The PDK used here is ASAP7 with modified .lib files: the timing, capacitance and power values were changed, while the .lef, .gds and wire RC files are unchanged. All results below are for the modified .lib, and differ from what the original PDK gives.

[src/rtl/led7_scan_display.sv]
// ============================================================================
// Module   : led7_scan_display
// Summary  : 8-bit binary to 3-digit BCD (sequential double-dabble) driving a
//            4-digit multiplexed common-anode 7-segment display, zero-blanked.
// Revision : 1.0 - initial release
// ============================================================================
`default_nettype none

module led7_scan_display #(
    parameter int REFRESH_DIV = 50000
) (
    input  logic       clk,
    input  logic       reset,
    input  logic [7:0] q,
    output logic [6:0] seg,
    output logic [3:0] an,
    output logic       dp
);

    localparam int                 CNT_W   = (REFRESH_DIV > 2) ? $clog2(REFRESH_DIV) : 1;
    localparam logic [CNT_W-1:0]   CNT_MAX = CNT_W'(REFRESH_DIV - 1);
    localparam logic [6:0]         SEG_BLANK = 7'b1111111;

    localparam logic [1:0] ST_IDLE  = 2'd0;
    localparam logic [1:0] ST_SHIFT = 2'd1;
    localparam logic [1:0] ST_DONE  = 2'd2;

    logic [1:0]       state_q,   state_d;
    logic [19:0]      shreg_q,   shreg_d;
    logic [2:0]       bit_cnt_q, bit_cnt_d;
    logic [7:0]       q_cap_q,   q_cap_d;
    logic [7:0]       q_last_q,  q_last_d;
    logic [3:0]       d0_q, d0_d, d1_q, d1_d, d2_q, d2_d;
    logic [CNT_W-1:0] refresh_q, refresh_d;
    logic [1:0]       idx_q,     idx_d;
    logic [6:0]       seg_q,     seg_d;
    logic [3:0]       an_q,      an_d;

    logic [19:0]      adj;
    logic [3:0]       digit;
    logic             blank;

    function automatic logic [6:0] seg_of(input logic [3:0] v);
        logic [6:0] s;
        case (v)
            4'd0:    s = 7'b1000000;
            4'd1:    s = 7'b1111001;
            4'd2:    s = 7'b0100100;
            4'd3:    s = 7'b0110000;
            4'd4:    s = 7'b0011001;
            4'd5:    s = 7'b0010010;
            4'd6:    s = 7'b0000010;
            4'd7:    s = 7'b1111000;
            4'd8:    s = 7'b0000000;
            4'd9:    s = 7'b0010000;
            default: s = SEG_BLANK;
        endcase
        return s;
    endfunction

    // Double-dabble step: correct each BCD nibble before the shift.
    always_comb begin
        adj = shreg_q;
        for (int i = 0; i < 3; i++) begin
            if (shreg_q[8 + 4*i +: 4] >= 4'd5) begin
                adj[8 + 4*i +: 4] = shreg_q[8 + 4*i +: 4] + 4'd3;
            end
        end
    end

    always_comb begin
        state_d   = state_q;
        shreg_d   = shreg_q;
        bit_cnt_d = bit_cnt_q;
        q_cap_d   = q_cap_q;
        q_last_d  = q_last_q;
        d0_d      = d0_q;
        d1_d      = d1_q;
        d2_d      = d2_q;
        case (state_q)
            ST_IDLE: begin
                if (q != q_last_q) begin
                    shreg_d   = {12'b0, q};
                    q_cap_d   = q;
                    bit_cnt_d = 3'd0;
                    state_d   = ST_SHIFT;
                end
            end
            ST_SHIFT: begin
                shreg_d   = {adj[18:0], 1'b0};
                bit_cnt_d = bit_cnt_q + 3'd1;
                if (bit_cnt_q == 3'd7) begin
                    state_d = ST_DONE;
                end
            end
            ST_DONE: begin
                d2_d     = shreg_q[19:16];
                d1_d     = shreg_q[15:12];
                d0_d     = shreg_q[11:8];
                q_last_d = q_cap_q;
                state_d  = ST_IDLE;
            end
            default: state_d = ST_IDLE;
        endcase
    end

    always_comb begin
        refresh_d = refresh_q + CNT_W'(1);
        idx_d     = idx_q;
        if (refresh_q == CNT_MAX) begin
            refresh_d = '0;
            idx_d     = idx_q + 2'd1;
        end
    end

    // Outputs are registered from the current idx/digits, so seg and an move together.
    always_comb begin
        digit = d0_q;
        blank = 1'b0;
        case (idx_q)
            2'd0: begin digit = d0_q; blank = 1'b0; end
            2'd1: begin digit = d1_q; blank = (d2_q == 4'd0) && (d1_q == 4'd0); end
            2'd2: begin digit = d2_q; blank = (d2_q == 4'd0); end
            default: begin digit = 4'd0; blank = 1'b1; end
        endcase
        seg_d = blank ? SEG_BLANK : seg_of(digit);
        an_d  = ~(4'b0001 << idx_q);
    end

    always_ff @(posedge clk or negedge reset) begin
        if (!reset) begin
            state_q   <= ST_IDLE;
            shreg_q   <= '0;
            bit_cnt_q <= '0;
            q_cap_q   <= '0;
            q_last_q  <= '0;
            d0_q      <= '0;
            d1_q      <= '0;
            d2_q      <= '0;
            refresh_q <= '0;
            idx_q     <= '0;
            seg_q     <= SEG_BLANK;
            an_q      <= 4'b1111;
        end else begin
            state_q   <= state_d;
            shreg_q   <= shreg_d;
            bit_cnt_q <= bit_cnt_d;
            q_cap_q   <= q_cap_d;
            q_last_q  <= q_last_d;
            d0_q      <= d0_d;
            d1_q      <= d1_d;
            d2_q      <= d2_d;
            refresh_q <= refresh_d;
            idx_q     <= idx_d;
            seg_q     <= seg_d;
            an_q      <= an_d;
        end
    end

    assign seg = seg_q;
    assign an  = an_q;
    assign dp  = 1'b1;

endmodule

`default_nettype wire

[config.mk]
export PLATFORM = asap7
export DESIGN_NAME = led7_scan_display
export DESIGN_NICKNAME = d
export VERILOG_FILES = /design/src/rtl/led7_scan_display.sv
export SDC_FILE = /design/constraint.sdc
export NUM_CORES = 1
export LEC_CHECK = 0
export BC_NLDM_LIB_FILES = /design/modified/asap7sc7p5t_AO_RVT_FF_nldm_211120.lib /design/modified/asap7sc7p5t_INVBUF_RVT_FF_nldm_220122.lib /design/modified/asap7sc7p5t_OA_RVT_FF_nldm_211120.lib /design/modified/asap7sc7p5t_SIMPLE_RVT_FF_nldm_211120.lib /design/modified/asap7sc7p5t_SEQ_RVT_FF_nldm_220123.lib
export BUFFER_PORTS_ARGS = -buffer_cell BUFx3_ASAP7_75t_R
export CAP_MARGIN = 40
export CORE_MARGIN = 2
export CORE_UTILIZATION = 59
export CORNER = BC
export DETAILED_ROUTE_END_ITERATION = 8
export PLACE_DENSITY = 0.88
export SLEW_MARGIN = 20
export SYNTH_ARGS = -nofsm -noshare
export SYNTH_HDL_FRONTEND = slang
export SYNTH_SLANG_ARGS = --single-unit
[constraint.sdc]
# times in ps, capacitances in fF
create_clock -name clk -period 527 [get_ports clk]
set_input_delay 105.4 -clock clk [delete_from_list [all_inputs] [get_ports clk]]
set_output_delay 105.4 -clock clk [all_outputs]
set_load 2 [all_outputs]
[asap7_excerpts/config.mk]
# Excerpt of asap7/config.mk
# The design's config.mk overrides what is set with ?=.
export DONT_USE_CELLS          = *x1p*_ASAP7* *xp*_ASAP7*
export DONT_USE_CELLS          += SDF* ICG*
export IO_PLACER_H             ?= M4
export IO_PLACER_V             ?= M5
export MIN_ROUTING_LAYER       ?= M2
export MIN_CLK_ROUTING_LAYER   ?= M4
export MAX_ROUTING_LAYER       ?= M7
[asap7_excerpts/tech.lef]
# Excerpt of asap7/lef/asap7_tech_1x_201209.lef
LAYER M1
  TYPE ROUTING ;
  DIRECTION VERTICAL ;
  PITCH 0.036 ;
  WIDTH 0.018 ;
END M1
LAYER M2
  TYPE ROUTING ;
  DIRECTION HORIZONTAL ;
  WIDTH 0.018 ;
  PITCH 0.045 0.036 ;
END M2
LAYER M3
  TYPE ROUTING ;
  DIRECTION VERTICAL ;
  PITCH 0.036 ;
  WIDTH 0.018 ;
END M3
LAYER M4
  TYPE ROUTING ;
  DIRECTION HORIZONTAL ;
  PITCH 0.048 ;
  WIDTH 0.024 ;
END M4
LAYER M5
  TYPE ROUTING ;
  DIRECTION VERTICAL ;
  PITCH 0.048 ;
  WIDTH 0.024 ;
END M5
LAYER M6
  TYPE ROUTING ;
  DIRECTION HORIZONTAL ;
  PITCH 0.064 ;
  WIDTH 0.032 ;
END M6
LAYER M7
  TYPE ROUTING ;
  DIRECTION VERTICAL ;
  PITCH 0.064 ;
  WIDTH 0.032 ;
  TYPE ROUTING ;
  DIRECTION VERTICAL ;
END M7
# Excerpt of asap7/lef/asap7sc7p5t_28_R_1x_220121a.lef
SITE asap7sc7p5t
  CLASS CORE ;
  SIZE 0.054 BY 0.270 ;
END asap7sc7p5t
[asap7_excerpts/setRC.tcl]
# Excerpt of asap7/setRC.tcl
# Resistance in kohm and capacitance in fF, per um of wire. Final timing uses extracted values instead.
set_layer_rc -layer M2 -resistance 4.62311E-02 -capacitance 1.84542E-01
set_layer_rc -layer M3 -resistance 3.63251E-02 -capacitance 1.53955E-01
set_layer_rc -layer M4 -resistance 2.03083E-02 -capacitance 1.89434E-01
set_layer_rc -layer M5 -resistance 1.93005E-02 -capacitance 1.71593E-01
set_layer_rc -layer M6 -resistance 1.18619E-02 -capacitance 1.76146E-01
set_layer_rc -layer M7 -resistance 1.25311E-02 -capacitance 1.47030E-01
set_wire_rc -signal -resistance 3.23151E-02 -capacitance 1.73323E-01
set_wire_rc -clock -resistance 5.13971E-02 -capacitance 1.44549E-01
[asap7_excerpts/modified/cells.lib]
/* Modified .lib (not the original ASAP7 values) */
/* Excerpt of the modified library that the flow read. Cells: for some kinds of gate, the type with
   the most instances after synthesis of run 1. It also covers part of the worst setup path after
   synthesis of run 1. Delay tables are given for some arcs of that path, cut to the rows and
   columns near its slews and loads. The other tables are samples, cut to their first index points.
   Units and nominal conditions, the same in each file, are given once. Other cells, attributes and
   tables are omitted. */
/* /design/modified/asap7sc7p5t_AO_RVT_FF_nldm_211120.lib (modified) */
library (asap7sc7p5t_AO_RVT_FF_nldm_211120) {
  delay_model : table_lookup;
  capacitive_load_unit (1,ff);
  leakage_power_unit : "1pW";
  time_unit : "1ps";
  voltage_unit : "1V";
  nom_voltage : 0.77;
  lu_table_template (delay_template_7x7_x1) {
    variable_1 : input_net_transition;
    variable_2 : total_output_net_capacitance;
  }
  cell (AO21x1_ASAP7_75t_R) {
    area : 0.08748;
    leakage_power () {
      value : 94.3174;
    }
    pin (Y) {
      direction : output;
      function : "(A1 * A2) + (B)";
      timing () {
        related_pin : "A2";
        timing_sense : positive_unate;
        timing_type : combinational;
        cell_rise (delay_template_7x7_x1) {
          index_1 ("20, 40");
          index_2 ("0.72, 1.44");
          values ( \
            "21.5235, 24.6592", \
            "25.1676, 28.2855" \
          );
        }
      }
    }
    pin (A1) {
      direction : input;
      capacitance : 0.595208;
      rise_capacitance : 0.595208;
      fall_capacitance : 0.587133;
    }
    pin (A2) {
      direction : input;
      capacitance : 0.608806;
      rise_capacitance : 0.608806;
      fall_capacitance : 0.608641;
    }
    pin (B) {
      direction : input;
      capacitance : 0.609084;
      rise_capacitance : 0.601745;
      fall_capacitance : 0.609084;
    }
  }
}
/* /design/modified/asap7sc7p5t_INVBUF_RVT_FF_nldm_220122.lib (modified) */
library (asap7sc7p5t_INVBUF_RVT_FF_nldm_211120) {
  lu_table_template (delay_template_7x7_x1) {
    variable_1 : input_net_transition;
    variable_2 : total_output_net_capacitance;
  }
  cell (BUFx2_ASAP7_75t_R) {
    area : 0.0729;
    leakage_power () {
      value : 65.2339;
    }
    pin (Y) {
      direction : output;
      function : "A";
      timing () {
        related_pin : "A";
        timing_sense : positive_unate;
        timing_type : combinational;
        cell_rise (delay_template_7x7_x1) {
          index_1 ("5, 10, 20, 40, 80");
          index_2 ("5.76, 11.52");
          values ( \
            "20.0168, 28.0872", \
            "21.6169, 29.6859", \
            "24.4331, 32.5009", \
            "28.3823, 36.5271", \
            "33.5964, 41.6808" \
          );
        }
      }
    }
    pin (A) {
      direction : input;
      capacitance : 0.571272;
      rise_capacitance : 0.571272;
      fall_capacitance : 0.570939;
    }
  }
  cell (INVx1_ASAP7_75t_R) {
    area : 0.04374;
    leakage_power () {
      value : 46.9673;
    }
    pin (Y) {
      direction : output;
      function : "!A";
      timing () {
        related_pin : "A";
        timing_sense : negative_unate;
        timing_type : combinational;
        cell_rise (delay_template_7x7_x1) {
          index_1 ("5, 10");
          index_2 ("0.72, 1.44, 2.88");
          values ( \
            "6.22915, 8.5977, 13.2357", \
            "8.00181, 10.6146, 15.2317" \
          );
        }
      }
    }
    pin (A) {
      direction : input;
      capacitance : 0.676879;
      rise_capacitance : 0.676841;
      fall_capacitance : 0.676879;
    }
  }
}
/* /design/modified/asap7sc7p5t_OA_RVT_FF_nldm_211120.lib (modified) */
library (asap7sc7p5t_OA_RVT_FF_nldm_211120) {
  lu_table_template (delay_template_7x7_x1) {
    variable_1 : input_net_transition;
    variable_2 : total_output_net_capacitance;
  }
  power_lut_template (power_template_7x7_x1) {
    variable_1 : input_transition_time;
    variable_2 : total_output_net_capacitance;
  }
  cell (OA21x2_ASAP7_75t_R) {
    area : 0.10206;
    leakage_power () {
      value : 103.002;
    }
    pin (Y) {
      direction : output;
      function : "(A1 * B) + (A2 * B)";
      timing () {
        related_pin : "A2";
        timing_sense : positive_unate;
        timing_type : combinational;
        cell_rise (delay_template_7x7_x1) {
          index_1 ("10, 20, 40");
          index_2 ("1.44, 2.88");
          values ( \
            "20.9067, 24.1058", \
            "24.3417, 27.5325", \
            "29.0412, 32.3153" \
          );
        }
      }
      internal_power () {
        related_pin : "B";
        when : "(!A1 * A2)";
        rise_power (power_template_7x7_x1) {
          index_1 ("5, 10");
          index_2 ("1.44, 2.88, 5.76");
          values ( \
            "0.232155, 0.242899, 0.254871", \
            "0.225847, 0.235877, 0.248486" \
          );
        }
      }
    }
    pin (A1) {
      direction : input;
      capacitance : 0.575072;
      rise_capacitance : 0.567412;
      fall_capacitance : 0.575072;
    }
    pin (A2) {
      direction : input;
      capacitance : 0.603096;
      rise_capacitance : 0.603096;
      fall_capacitance : 0.603032;
    }
    pin (B) {
      direction : input;
      capacitance : 0.591779;
      rise_capacitance : 0.591779;
      fall_capacitance : 0.585204;
    }
  }
}
/* /design/modified/asap7sc7p5t_SIMPLE_RVT_FF_nldm_211120.lib (modified) */
library (asap7sc7p5t_SIMPLE_RVT_FF_nldm_250407) {
  lu_table_template (delay_template_7x7) {
    variable_1 : input_net_transition;
    variable_2 : total_output_net_capacitance;
  }
  power_lut_template (power_template_7x7) {
    variable_1 : input_transition_time;
    variable_2 : total_output_net_capacitance;
  }
  cell (AND3x1_ASAP7_75t_R) {
    area : 0.08748;
    cell_leakage_power : 85.1166;
    leakage_power () {
      value : 85.1166;
    }
    pin (Y) {
      direction : output;
      function : "(A * B * C)";
    }
    pin (A) {
      direction : input;
      capacitance : 0.476925;
      rise_capacitance : 0.476268;
      fall_capacitance : 0.476925;
    }
    pin (B) {
      direction : input;
      capacitance : 0.447086;
      rise_capacitance : 0.447086;
      fall_capacitance : 0.438931;
    }
    pin (C) {
      direction : input;
      capacitance : 0.471154;
      rise_capacitance : 0.471154;
      fall_capacitance : 0.462439;
    }
  }
  cell (AND4x1_ASAP7_75t_R) {
    area : 0.10206;
    pin (Y) {
      direction : output;
      function : "(A * B * C * D)";
      timing () {
        related_pin : "D";
        timing_sense : positive_unate;
        timing_type : combinational;
        cell_rise (delay_template_7x7) {
          index_1 ("5, 10");
          index_2 ("1.44, 2.88");
          values ( \
            "31.5119, 37.7582", \
            "32.2784, 38.5168" \
          );
        }
      }
    }
    pin (A) {
      direction : input;
      capacitance : 0.480041;
      rise_capacitance : 0.479163;
      fall_capacitance : 0.480041;
    }
    pin (B) {
      direction : input;
      capacitance : 0.448117;
      rise_capacitance : 0.448117;
      fall_capacitance : 0.440421;
    }
    pin (C) {
      direction : input;
      capacitance : 0.446841;
      rise_capacitance : 0.446841;
      fall_capacitance : 0.438461;
    }
    pin (D) {
      direction : input;
      capacitance : 0.459941;
      rise_capacitance : 0.459941;
      fall_capacitance : 0.451029;
    }
  }
  cell (MAJx2_ASAP7_75t_R) {
    area : 0.13122;
    cell_leakage_power : 170.774;
    leakage_power () {
      value : 170.774;
    }
    pin (Y) {
      direction : output;
      function : "(A * B) + (A * C) + (B * C)";
      timing () {
        related_pin : "A";
        timing_sense : positive_unate;
        timing_type : combinational;
        cell_rise (delay_template_7x7) {
          index_1 ("5, 10, 20");
          index_2 ("1.44, 2.88");
          values ( \
            "19.4251, 22.4305", \
            "21.1134, 24.1141", \
            "24.453, 27.4448" \
          );
        }
      }
    }
    pin (A) {
      direction : input;
      capacitance : 0.462062;
      rise_capacitance : 0.462062;
      fall_capacitance : 0.461848;
    }
    pin (B) {
      direction : input;
      capacitance : 0.87549;
      rise_capacitance : 0.867755;
      fall_capacitance : 0.87549;
    }
    pin (C) {
      direction : input;
      capacitance : 0.753942;
      rise_capacitance : 0.752157;
      fall_capacitance : 0.753942;
    }
  }
  cell (NAND2x1_ASAP7_75t_R) {
    area : 0.08748;
    cell_leakage_power : 56.9578;
    leakage_power () {
      value : 56.9578;
    }
    pin (Y) {
      direction : output;
      function : "(!A) + (!B)";
      timing () {
        related_pin : "A";
        timing_sense : negative_unate;
        timing_type : combinational;
        cell_rise (delay_template_7x7) {
          index_1 ("5, 10, 20");
          index_2 ("0.72, 1.44");
          values ( \
            "6.35905, 8.0009", \
            "7.70306, 9.35472", \
            "10.0813, 12.0465" \
          );
        }
      }
      internal_power () {
        related_pin : "B";
        rise_power (power_template_7x7) {
          index_1 ("5, 10");
          index_2 ("0.72, 1.44");
          values ( \
            "0.196834, 0.215203", \
            "0.179524, 0.195461" \
          );
        }
      }
    }
    pin (A) {
      direction : input;
      capacitance : 0.852394;
      rise_capacitance : 0.852394;
      fall_capacitance : 0.825795;
    }
    pin (B) {
      direction : input;
      capacitance : 0.853634;
      rise_capacitance : 0.852363;
      fall_capacitance : 0.853634;
    }
  }
  cell (NOR2x1_ASAP7_75t_R) {
    area : 0.08748;
    cell_leakage_power : 42.6618;
    leakage_power () {
      value : 42.6618;
    }
    pin (Y) {
      direction : output;
      function : "(!A * !B)";
      timing () {
        related_pin : "A";
        timing_sense : negative_unate;
        timing_type : combinational;
        cell_rise (delay_template_7x7) {
          index_1 ("5, 10");
          index_2 ("0.72, 1.44, 2.88");
          values ( \
            "5.49154, 7.02048, 10.0109", \
            "6.47794, 8.05568, 11.061" \
          );
        }
      }
    }
    pin (A) {
      direction : input;
      capacitance : 0.947813;
      rise_capacitance : 0.915893;
      fall_capacitance : 0.947813;
    }
    pin (B) {
      direction : input;
      capacitance : 0.960645;
      rise_capacitance : 0.960645;
      fall_capacitance : 0.95894;
    }
  }
  cell (OR3x1_ASAP7_75t_R) {
    area : 0.08748;
    cell_leakage_power : 64.0699;
    leakage_power () {
      value : 64.0699;
    }
    pin (Y) {
      direction : output;
      function : "(A) + (B) + (C)";
      timing () {
        related_pin : "A";
        timing_sense : positive_unate;
        timing_type : combinational;
        cell_rise (delay_template_7x7) {
          index_1 ("5, 10, 20");
          index_2 ("0.72, 1.44, 2.88");
          values ( \
            "8.08828, 9.77354, 12.9323", \
            "9.22768, 10.9151, 14.0799", \
            "10.784, 12.4957, 15.7039" \
          );
        }
      }
    }
    pin (A) {
      direction : input;
      capacitance : 0.53603;
      rise_capacitance : 0.53603;
      fall_capacitance : 0.535023;
    }
    pin (B) {
      direction : input;
      capacitance : 0.502813;
      rise_capacitance : 0.493197;
      fall_capacitance : 0.502813;
    }
    pin (C) {
      direction : input;
      capacitance : 0.52994;
      rise_capacitance : 0.519194;
      fall_capacitance : 0.52994;
    }
  }
  cell (TIEHIx1_ASAP7_75t_R) {
    area : 0.04374;
    cell_leakage_power : 0.596744;
    leakage_power () {
      value : 0.596744;
    }
    pin (H) {
      direction : output;
      function : "1";
    }
  }
  cell (XOR2x2_ASAP7_75t_R) {
    area : 0.16038;
    cell_leakage_power : 164.029;
    leakage_power () {
      value : 164.029;
    }
    pin (Y) {
      direction : output;
      function : "(A * !B) + (!A * B)";
      timing () {
        related_pin : "B";
        timing_sense : non_unate;
        timing_type : combinational;
        cell_rise (delay_template_7x7) {
          index_1 ("5, 10");
          index_2 ("1.44, 2.88");
          values ( \
            "23.9939, 26.6382", \
            "25.646, 28.298" \
          );
        }
      }
    }
    pin (A) {
      direction : input;
      capacitance : 0.826536;
      rise_capacitance : 0.762537;
      fall_capacitance : 0.826536;
    }
    pin (B) {
      direction : input;
      capacitance : 0.897844;
      rise_capacitance : 0.897844;
      fall_capacitance : 0.892416;
    }
  }
}
/* /design/modified/asap7sc7p5t_SEQ_RVT_FF_nldm_220123.lib (modified) */
library (asap7sc7p5t_SEQ_RVT_FF_nldm_220123) {
  lu_table_template (delay_template_7x7) {
    variable_1 : input_net_transition;
    variable_2 : total_output_net_capacitance;
  }
  power_lut_template (passive_power_template_7x1) {
    variable_1 : input_transition_time;
  }
  cell (DFFASRHQNx1_ASAP7_75t_R) {
    area : 0.37908;
    leakage_power () {
      value : 150.63;
    }
    pin (QN) {
      direction : output;
      function : "IQN";
      timing () {
        related_pin : "CLK";
        timing_sense : non_unate;
        timing_type : rising_edge;
        cell_rise (delay_template_7x7) {
          index_1 ("5, 10, 20");
          index_2 ("0.72, 1.44, 2.88");
          values ( \
            "50.2437, 55.0471, 62.9753", \
            "52.3042, 57.1214, 65.0534", \
            "55.9868, 60.8045, 68.7359" \
          );
        }
      }
    }
    pin (CLK) {
      direction : input;
      capacitance : 0.52831;
      rise_capacitance : 0.52831;
      fall_capacitance : 0.528106;
      internal_power () {
        when : "(!D * !RESETN * !SETN * !QN)";
        rise_power (passive_power_template_7x1) {
          index_1 ("5, 10, 20");
          values ( \
            "0.18732, 0.18461, 0.181984" \
          );
        }
      }
    }
    pin (D) {
      direction : input;
      capacitance : 0.6546;
      rise_capacitance : 0.6546;
      fall_capacitance : 0.651537;
    }
    pin (RESETN) {
      direction : input;
      capacitance : 0.843054;
      rise_capacitance : 0.843054;
      fall_capacitance : 0.840318;
    }
    pin (SETN) {
      direction : input;
      capacitance : 1.22268;
      rise_capacitance : 1.22022;
      fall_capacitance : 1.22268;
    }
    ff (IQN,IQNN) {
      clear : "!SETN";
      clocked_on : "CLK";
      next_state : "!D";
      preset : "!RESETN";
    }
  }
}
# results with the modified .lib
==> Yosys cells after proc, flatten, opt, wreduce, memory -nomap -nowiden <==
Memory sizes are Yosys's and may differ from the RTL's.
Index checks and enable logic that the tools add are counted.
Widths: inputs -> output; s select.
{ "classes": {"add_sub_neg": 6, "bitwise_logic": 1, "n_eq_ne": 9, "reduce_logical": 9, "n_shift": 1, "muxes": 14, "order_cmp": 3} }
{ "op_table": {"columns": ["operator", "count"], "rows": [
  ["$pmux 20 s2", 1],
  ["$mux 20", 1],
  ["$add 16x1->16 const B", 1],
  ["$eq 16x16->1 const B", 1],
  ["$mux 16", 1],
  ["$ge 4x3->1 const B", 3],
  ["$pmux 4 s3", 1],
  ["$add 4x2->4 const B", 2],
  ["$logic_not 4->1", 2],
  ["$mux 4", 2],
  ["$ne 8x8->1", 1],
  ["$mux 7", 1],
  ["$mux 3", 2],
  ["$pmux 3 s2", 1],
  ["$reduce_and 2->1", 3],
  ["$eq 2x1->1 const B", 2],
  ["$eq 2x2->1 const B", 2],
  ["$logic_not 2->1", 2],
  ["$mux 2", 2],
  ["$ne 2x2->1 const B", 2],
  ["$not 4->4", 1],
  ["$pmux 2 s2", 1],
  ["$shl 1x2->4 const A", 1],
  ["$add 3x1->3 const B", 1],
  ["6 further kinds", 6]
]} }
{ "totals": {"out_inout_bits": 12, "regBits": 82, "n_memories": 1, "word_cells": 56, "romBits": 112, "input_bits": 10} }
{ "mem_list": {"columns": ["name", "depth", "word_bits", "read_ports", "rd_clocked_by_memory_dff", "wr", "line_no", "source"], "rows": [
  ["(no name shown)", 16, 7, 1, 0, 0, "45", "case (v)"]
]} }

==> Depth between registers and ports, before layout <==
Gate-level depths: netlist of run 1.
{ "logic_depth": {"depth_word": 4, "depth_mapped": 7} }

==> Worst setup path before layout of run 1 <==
Ideal clock, no wire load.
{ "synth_timing": {"path_type": "input port to flip-flop", "start": "input q[4]", "end": "register q_cap_q[0]", "path_buffers": 2, "t_required_ps": 506.8, "setup_slack_ps": 255.1, "stages": 6, "t_arrival_ps": 251.8, "cell_sequence": "XOR2x2 AND4x1 AO21x1 BUFx2 BUFx2 OA21x2"} }
{ "synth_between": {"elab_chain_len": 2} }
{ "synth_rtl": {"columns": ["item", "line_no", "source"], "rows": [
  ["start: declaration", "14", "input logic [7:0] q,"],
  ["$ne 8x8->1", "82", "if (q != q_last_q) begin"],
  ["$reduce_and 2->1 (no line)", null, null],
  ["end signal: assignment", "148", "q_cap_q <= q_cap_d;"],
  ["end: declaration", "31", "logic [7:0] q_cap_q, q_cap_d;"]
]} }
No other way between the ends.
A chain may end at the register's enable or synchronous reset.

==> Worst setup path in the final report of run 1 <==
{ "layout_timing": {"start": "register state_q[1]", "end": "register shreg_q[15]"} }
{ "layout_between": {"elab_chain_len": 3, "word_cells_on_any_way": 6, "classes_between": "eq/ne: 2; mux: 1; reduce/logical: 3"} }
{ "layout_rtl": {"columns": ["item", "line_no", "source"], "rows": [
  ["start: declaration", "28", "logic [1:0] state_q, state_d;"],
  ["start signal: assignment", "145", "state_q <= state_d;"],
  ["$eq 2x1->1 or $logic_not 2->1 (tied branches)", "80", "case (state_q)"],
  ["$reduce_bool 2->1 (no line) or $ne 2x2->1 (tied branches)", null, null],
  ["$reduce_and 2->1 (no line)", null, null],
  ["end signal: assignment", "146", "shreg_q <= shreg_d;"],
  ["end: declaration", "29", "logic [19:0] shreg_q, shreg_d;"]
]} }
Several ways; a longest one is shown, not always the timed one.

==> Cells and area after synthesis of run 1, for the excerpt's cell types <==
{ "synth_cell_usage": {"columns": ["cell", "count", "area_um2"], "rows": [
  ["DFFASRHQNx1", 82, 31.085],
  ["INVx1", 45, 1.968],
  ["NAND2x1", 37, 3.237],
  ["OA21x2", 29, 2.960],
  ["AO21x1", 27, 2.362],
  ["AND3x1", 19, 1.662],
  ["NOR2x1", 18, 1.575],
  ["XOR2x2", 16, 2.566],
  ["OR3x1", 15, 1.312],
  ["BUFx2", 15, 1.094],
  ["AND4x1", 6, 0.612],
  ["MAJx2", 1, 0.131],
  ["TIEHIx1", 1, 0.044],
  ["types not in the excerpt (18)", 79, 9.390],
  ["all cells", 390, 59.997]
]} }

==> Worst setup path after synthesis of run 1, arc by arc <==
Ideal clock, no wire load.
{ "synth_launch": {"path_type": "input port to flip-flop", "port_arrival_ps": 105.4} }
{ "synth_arcs": {"columns": ["cell", "pins", "edge_in_out", "in_slew_ps", "fanout", "output_load_fF", "cell_delay_ps", "out_arrival_ps"], "rows": [
  ["XOR2x2", "B -> Y", "fall -> rise", 0.0, 1, 0.46, 20.5, 125.9],
  ["AND4x1", "D -> Y", "rise -> rise", 6.4, 2, 1.71, 32.9, 158.9],
  ["AO21x1", "A2 -> Y", "rise -> rise", 21.0, 1, 0.57, 21.1, 179.9],
  ["BUFx2", "A -> Y", "rise -> rise", 9.9, 8, 6.36, 22.4, 202.3],
  ["BUFx2", "A -> Y", "rise -> rise", 22.6, 10, 6.53, 26.0, 228.4],
  ["OA21x2", "A2 -> Y", "rise -> rise", 23.4, 1, 0.65, 23.4, 251.8]
]} }
{ "synth_path_end": {"t_arrival_ps": 251.8, "t_required_ps": 506.8, "setup_slack_ps": 255.1} }

# results with the modified .lib
==> results_dict.tcl, run 1 <==
set metrics [dict create \
    outcome "complete, no violations" \
    dp_hpwl_um 703 \
    cts_tree "built" \
    start_util_pct 61.8 \
    grt_pass1_wl_um 1610 \
    dpl.cell_count 545 \
    syn_to_final_growth_pct 12.4 \
    synth_seq_cells 82 \
    drive_gt1_share_pct 23.8 \
    endpoint_kind "flop" \
    drt_pre_antenna_iters 4 \
    final_cell_mix "TIEHIx1, DFFASRHQNx1, INVx1" \
    slew_viol_final 0 \
    final-setup-viol-count 0 \
    grt_use_total_pct 6.12 \
    synth.distinct_cells 31 \
    clockBufferDepth 2 \
    final_common_cell "TIEHIx1" \
    grt_pass1_vias 3543 \
    cpLargestDelayFamily "compound AO/OA/AOI/OAI gates" \
    leakagePower_nw 29.2 \
    netlist_area_um2 60.0 \
    finalCriticalPeriod_ps 339 \
    cts_resized 0 \
    crit_type "reg2reg" \
    clk_pin_slew_worst_paths_ps 29 \
    drtIter0Drc 126 \
    startpoint_type "flop" \
    die_area_um2 198 \
    finalCritPeriodShare_pct 64.3 \
    die_h_um 14.1 \
    final_net_count 494 \
    hold_viol_final 0 \
    r2r_start "state_q[1]" \
    fin_util_pct 69.4 \
    cts_hold_buf 0 \
    placementRows 36 \
    crit_slowest_cell "DFFASRHQNx1" \
    yosys_warnings 1 \
    cts_setup_buffers 0 \
    gp_congestion 0.549 \
    pwr_density_cell_nw_per_um2 11200 \
    io_pins 22 \
    vdd_ir_drop_max_uv 3860 \
    critPathMaxFanout 30 \
    diodes 0 \
    crit_path_max_incr_delay_ps 108 \
    syn_avg_cell_area_um2 0.154 \
    arrival_ps 371 \
    reg2reg_slack_ps 188 \
    tightest_slew_ps 132 \
    skew_ps 4.65 \
    cts-root-buf "BUFx2" \
    syn_inst 390 \
    insertion_delay_ps 50 \
    post_drt_via_cell_ratio 6.77 \
    portBuffers 20 \
    maxCapViolCount 0 \
    core_um2 97.1 \
    drc 0 \
    wl_per_cell_um 1.71 \
    reg2reg_depth 4 \
    numCtsBuffers 9 \
    crit_buf_inv 1 \
    r2r-end "shreg_q[15]" \
    grt.overflow.total 0 \
    setup_tns_ps 0 \
    p_total_w 0.000754 \
    seq_area_frac_synth_pct 51.8 \
    slew-limit-headroom_pct 58.8 \
    num_vias 3786 \
    grt_start_max_net_pins 49 \
    crit_required_ps 559 \
    stdcell_count 559 \
    max_freq_mhz 2950 \
    clock_sinks 82 \
    path_cells "INVx1 > AO31x2 > AO21x1 > AO32x1" \
    rsz0062_at_grt "false" \
    htree_num_levels 3 \
    finalWirelength_um 958 \
    antenna_left 0 \
    die_x_um 14.1 \
    min_path_type "in2async" \
]
==> per-stage QoR <==
step	hold slack, ps	setup WS (ps)	area (um^2)
finish	51.0	188	67.4
floorplan	54.1	255	63.6
global route	48.3	174	67.4
detailed placement	56.7	199	66.0
CTS	52.0	193	67.4
global placement	55.6	210	65.7
==> worst reg2reg max path, stage delays in order (launching register included) <==
cell and delay, ps:
DFFASRHQNx1 108, INVx1 67, AO31x2 91, AO21x1 31
AO32x1 26
==> kinds of logic after synthesis <==
kind of cell	count (synthesis)	share of synthesized area (%)
simple gates	119	17.8
compound gates	99	17.7
flops	82	51.8
buf+inv	65	6.22
xor+xnor	23	6.15
fa+ha+maj	1	0.219
other cells	1	0.0729
==> per-layer routing <==
metal,up-vias,GRT usage (%),wire length (um)
M1,1415,-,-
M2,2132,13.1,332
M3,211,13.0,506
M4,28,1.40,84
M5,0,2.40,34
M6,0,0,0
M7,-,0,0
==> worst max path at each step <==
stage          startpoint           to  slack (ps)  cells after the start
6_report       state_q[1]  shreg_q[15]         188                      4
5_1_grt        state_q[1]  shreg_q[15]         174                      4
4_1_cts        state_q[1]  shreg_q[15]         193                      4
3_5_place_dp   state_q[1]  shreg_q[15]         199                      4
3_3_place_gp   state_q[1]  shreg_q[15]         210                      4
2_1_floorplan        q[4]   q_cap_q[0]         255                      6
==> sequential cells by signal (all words and copies together), names as in the netlist <==
name	flops
an	4
bit_cnt_q	3
d0_q	4
d1_q	4
d2_q	4
idx_q	2
q_cap_q	8
q_last_q	8
refresh_q	16
seg	7
shreg_q	20
state_q	2
==> Yosys cell counts, drive strengths merged <==
master	count	share of area, %
MAJ	1	0.22
BUF	20	2.9
AOI21	10	1.9
AO21	29	4.3
OR4	9	1.5
AO22	1	0.24
DFFASRHQN	82	52
OA21	29	4.9
OR3	15	2.2
OA211	7	1.4
AND2	12	1.7
OA22	1	0.24
INV	45	3.3
AND4	6	1.0
AND3	19	2.8
NAND2	37	5.4
XNOR2	7	1.9
NOR2	18	2.6
OR2	2	0.34
OAI21	7	1.4
TIEHI	1	0.073
AND5	1	0.19
AO31	1	0.39
AO221	4	1.0
AO32	10	1.9
XOR2	16	4.3
==> cell type report <==
| class | count | area (um^2) |
|---|---|---|
| Tie cell | 83 | 3.63 |
| Clock inverter | 1 | 0.0729 |
| Timing Repair Buffer | 21 | 2.07 |
| Sequential cell | 82 | 31.1 |
| Tap cell | 72 | 2.10 |
| Fill cell | 440 | 29.7 |
| Inverter | 45 | 1.97 |
| Multi-Input combinational cell | 242 | 25.1 |
| Clock buffer | 13 | 1.36 |
==> where the power goes <==
part	switching, W	total, W	internal (W)	leakage, nW
Sequential	0.0000689	0.000247	0.000178	7.30
Clock	0.0000777	0.000139	0.0000614	0.837
Combinational	0.000164	0.000368	0.000204	21.1
Total	0.000311	0.000754	0.000443	29.2
Power figures use the tool's default switching activity.
==> inputs of run 2 (changes only) <==
--- a/config.mk
+++ b/config.mk
@@ -9,10 +9,10 @@
 export BUFFER_PORTS_ARGS = -buffer_cell BUFx3_ASAP7_75t_R
 export CAP_MARGIN = 40
 export CORE_MARGIN = 2
-export CORE_UTILIZATION = 59
+export CORE_UTILIZATION = 55
 export CORNER = BC
 export DETAILED_ROUTE_END_ITERATION = 8
-export PLACE_DENSITY = 0.88
+export PLACE_DENSITY = 0.87
 export SLEW_MARGIN = 20
 export SYNTH_ARGS = -nofsm -noshare
 export SYNTH_HDL_FRONTEND = slang
==> constraint.sdc (replaced) <==
# times in ps, capacitances in fF
create_clock -name clk -period 281 [get_ports clk]
set_input_delay 56.2 -clock clk [delete_from_list [all_inputs] [get_ports clk]]
set_output_delay 56.2 -clock clk [all_outputs]
set_load 2 [all_outputs]
# results with the modified .lib
==> results_dict.tcl, run 2 (synthesized netlist as in run 1, its figures left out) <==
set metrics [dict create \
    startpoint_type "flop" \
    drt_pre_antenna_iters 4 \
    cts-root-buf "BUFx2" \
    pwr_density_cell_nw_per_um2 21100 \
    core_um2 106 \
    slew-limit-headroom_pct 64.7 \
    leakagePower_nw 30.0 \
    die_x_um 14.4 \
    tightest_slew_ps 113 \
    p_int_w 0.000848 \
    seqPwrFrac_pct 31.6 \
    finalCritPeriodShare_pct 92.6 \
    start_util_pct 56.4 \
    hold_viol_final 0 \
    gp_congestion 0.525 \
    grt_pass1_vias 3519 \
    finalCriticalPeriod_ps 260 \
    drtIter0Drc 116 \
    dp_hpwl_um 711 \
    final_cell_mix "TIEHIx1, DFFASRHQNx1, INVx1" \
    skew_ps 4.45 \
    final-setup-viol-count 0 \
    diodes 0 \
    grt_start_max_net_pins 45 \
    cts_hold_buf 0 \
    num_vias 3777 \
    grt_pass1_wl_um 1600 \
    grt.overflow.total 0 \
    slew_viol_final 0 \
    crit_type "reg2reg" \
    io_pins 22 \
    min_path_type "in2async" \
    outcome "complete, no violations" \
    p_comb_share_pct 49.1 \
    portBuffers 20 \
    final_cell_area_um2 68.3 \
    maxCapViolCount 0 \
    largest_reg_flops 20 \
    critical_path.most_common_cell "OA211x2" \
    path_cells "OA211x2 > AO21x1 > OA211x2 > AO221x2" \
    switching_share_pct 41.2 \
    finalWirelength_um 961 \
    grt_use_total_pct 5.64 \
    post_drt_via_cell_ratio 6.58 \
    htree_num_levels 3 \
    setup_tns_ps 0 \
    power.switching_w 0.000593 \
    reg_top3 "shreg_q x20, refresh_q x16" \
    crit_required_ps 331 \
    numCtsBuffers 9 \
    final_net_count 503 \
    cts_tree "built" \
    crit_slowest_cell "DFFASRHQNx1" \
    placementRows 38 \
    critPathMaxFanout 10 \
    drive_gt1_share_pct 25.5 \
    antenna_left 0 \
    drc 0 \
    crit_path_max_incr_delay_ps 92 \
    cts_setup_buffers 0 \
    syn_to_final_growth_pct 13.9 \
    place_area_um2 66.7 \
    wl_per_cell_um 1.67 \
    clk_pin_slew_worst_paths_ps 31 \
    top_register "shreg_q" \
    endpoint_kind "flop" \
    vdd_ir_drop_max_uv 8810 \
    clock_sinks 82 \
    insertion_delay_ps 51 \
    rsz0062_at_grt "false" \
    clockBufferDepth 2 \
    arrival_ps 310 \
    max_freq_mhz 3840 \
    die_h_um 14.4 \
    die_area_um2 209 \
    final_common_cell "TIEHIx1" \
    cts_resized 0 \
    clkPwrFrac_pct 19.3 \
]
## run 2: worst paths after layout
path / startpoint / to / slack (ps) / cells after the start
setup / recovery: idx_q[0] / seg[3] / 21 / 4
hold / removal: reset / refresh_q[14] / 3 / 1
setup reg to reg: idx_q[0] / seg[3] / 21 / 4
hold reg to reg: q_last_q[3] / q_last_q[3] / 56 / 1
max in group asynchronous: reset / shreg_q[5] / 201 / 2
min in group clk: q[4] / q_cap_q[4] / 17 / 2
## run 2: cell type report
cell class | count | area, um^2
fillers | 520 | 38.0
repair buffers | 30 | 2.68
clock buffers | 13 | 1.40
tie cells | 83 | 3.63
multi-input cells | 242 | 25.1
well taps | 76 | 2.22
flip-flops and latches | 82 | 31.1
clock inverters | 3 | 0.219
inverters | 45 | 1.97
## run 2: power groups by stage
stage / registers (W) / logic (W) / clock network [W]
floorplan: 0.000437 / 0.000631 / 0
global placement: 0.000456 / 0.000690 / 0
detailed placement: 0.000461 / 0.000706 / 0
CTS: 0.000455 / 0.000708 / 0.000281
global route: 0.000464 / 0.000742 / 0.000294
finish: 0.000455 / 0.000708 / 0.000278
## run 2: per-layer routing
metal | wire length, um | global-route usage (%) | up-vias
M1 | - | - | 1435
M2 | 340 | 11.6 | 2132
M3 | 520 | 12.3 | 190
M4 | 83 | 1.98 | 20
M5 | 16 | 1.45 | 0
M6 | 0 | 0 | 0
M7 | 0 | 0 | -
## run 2: per-stage QoR
step                hold WS, ps  cells  utilization [%]  total power, W  setup WS, ps
global route               2.66    574             64.2         0.00150          13.0
finish                     3.01    574             64.2         0.00144          20.8
CTS                        4.13    574             64.2         0.00144          21.3
floorplan                  21.1    472                -         0.00107          50.7
detailed placement         56.7    558             62.7         0.00117          23.3
global placement           55.4    558             62.7         0.00115          26.7
## run 2: worst max-delay path, delay by kind of cell (launching register included)
family,cells,cell delay [ps]
flip-flops,1,92
AO/OA/AOI/OAI,4,167
==> inputs of run 3 (changes only) <==
==> constraint.sdc (replaced) <==
# times in ps, capacitances in fF
create_clock -name clk -period 225 [get_ports clk]
set_input_delay 45 -clock clk [delete_from_list [all_inputs] [get_ports clk]]
set_output_delay 45 -clock clk [all_outputs]
set_load 2 [all_outputs]
# results with the modified .lib
==> results_dict.tcl, run 3 (synthesized netlist as in run 1, its figures left out) <==
set metrics [dict create \
    outcome "complete, but fails checks" \
    violations "setup timing" \
    min_path_type "in2async" \
    cts_tree "built" \
    dp_hpwl_um 740 \
    grt_pass1_vias 3777 \
    drive_gt1_share_pct 30.8 \
    clockBufferDepth 2 \
    top_register "shreg_q" \
    vdd_ir_drop_max_uv 12100 \
    final_net_count 539 \
    setup_tns_ps -69.3 \
    endpoint_kind "flop" \
    grt_pass1_wl_um 1670 \
    crit_required_ps 258 \
    die_h_um 14.4 \
    num_vias 3884 \
    finalCriticalPeriod_ps 233 \
    place_area_um2 69.3 \
    slew_viol_final 0 \
    finalCritPeriodShare_pct 103 \
    cts-root-buf "BUFx2" \
    largest_reg_flops 20 \
    wl_per_cell_um 1.61 \
    grt_start_max_net_pins 48 \
    final_cell_mix "TIEHIx1, DFFASRHQNx1, BUFx3" \
    die_x_um 14.4 \
    diodes 0 \
    start_util_pct 56.4 \
    tightest_slew_ps 143 \
    r2r_start "q_last_q[2]" \
    pwr_density_cell_nw_per_um2 26700 \
    reg2reg_depth 5 \
    die_area_um2 209 \
    numCtsBuffers 9 \
    grt_use_total_pct 5.83 \
    final_common_cell "TIEHIx1" \
    gp_congestion 0.547 \
    core_um2 106 \
    wl_m3_um 531 \
    htree_num_levels 3 \
    skew_ps 5.25 \
    final-setup-viol-count 19 \
    post_drt_via_cell_ratio 6.39 \
    route.m4.wl_um 94 \
    leakagePower_nw 33.1 \
    drc 0 \
    post-place-ws_ps -0.383 \
    max_freq_mhz 4300 \
    reg_top3 "shreg_q x20, refresh_q x16" \
    fin_ws_ps -7.74 \
    slew-limit-headroom_pct 55.4 \
    portBuffers 20 \
    clk_pin_slew_worst_paths_ps 31 \
    io_pins 22 \
    clock_sinks 82 \
    arrival_ps 266 \
    rsz0062_at_grt "true" \
    insertion_delay_ps 50 \
    crit_type "reg2reg" \
    startpoint_type "flop" \
    highest_layer "M5" \
    drt_pre_antenna_iters 4 \
    wl_m2_um 340 \
    finalWirelength_um 978 \
    crit_start "q_last_q[2]" \
    placementRows 38 \
    hold_viol_final 0 \
    antenna_left 0 \
    maxCapViolCount 0 \
    fin_util_pct 67.5 \
    critPathMaxFanout 7 \
    drtIter0Drc 120 \
    final_cell_area_um2 71.8 \
    syn_to_final_growth_pct 19.7 \
    grt.overflow.total 0 \
]
## run 3: layout make-up
cell class / instances / area (um^2)
Tap cell: 76 / 2.22
Inverter: 45 / 1.98
Clock buffer: 13 / 1.47
Clock inverter: 1 / 0.0729
Multi-Input combinational cell: 242 / 25.2
Timing Repair Buffer: 66 / 6.15
Tie cell: 83 / 3.63
Fill cell: 502 / 34.6
Sequential cell: 82 / 31.1
## run 3: final timing paths
check | slack, ps | end
max | -8 | shreg_q[19]
min | 4 | refresh_q[9]
max reg2reg | -8 | shreg_q[19]
min reg2reg | 58 | refresh_q[0]
max in group asynchronous | 135 | seg[0]
min in group clk | 6 | shreg_q[0]
## run 3: worst max-delay path: stages (launching register included)
cell	delay (ps)
DFFASRHQNx1	65
XOR2x2	28
AND4x1	34
AO31x2	37
BUFx3	21
AO221x1	29
## run 3: power breakdown
part           total [W]  switching [W]  leakage, nW  internal, W
Sequential      0.000559       0.000142         7.30     0.000417
Clock           0.000348       0.000184        0.943     0.000164
Combinational    0.00101       0.000429         24.8     0.000579
Total            0.00191       0.000754         33.1      0.00116
## run 3: through the flow
stage / power, W / instances / hold WS [ps]
floorplan: 0.00134 / 472 / 9.92
global placement: 0.00152 / 585 / 57.1
detailed placement: 0.00154 / 585 / 58.2
CTS: 0.00190 / 606 / 5.59
global route: 0.00199 / 608 / 2.06
finish: 0.00191 / 608 / 4.19
## run 3: repair_timing
action	4_1_cts	5_1_grt
cloned	2	0
setup buffers	4	2
setup endpoints to repair	15	33
hold buffers	1	0
pin swaps	13	8
hold endpoints to repair	9	0
resized for setup	4	3
## run 3: per-layer routing
metal / vias up / track usage (%)
M4: 12 / 2.02
M5: 0 / 1.28
M2: 2158 / 12.2
M1: 1505 / -
M7: - / 0
M6: 0 / 0
M3: 209 / 12.7
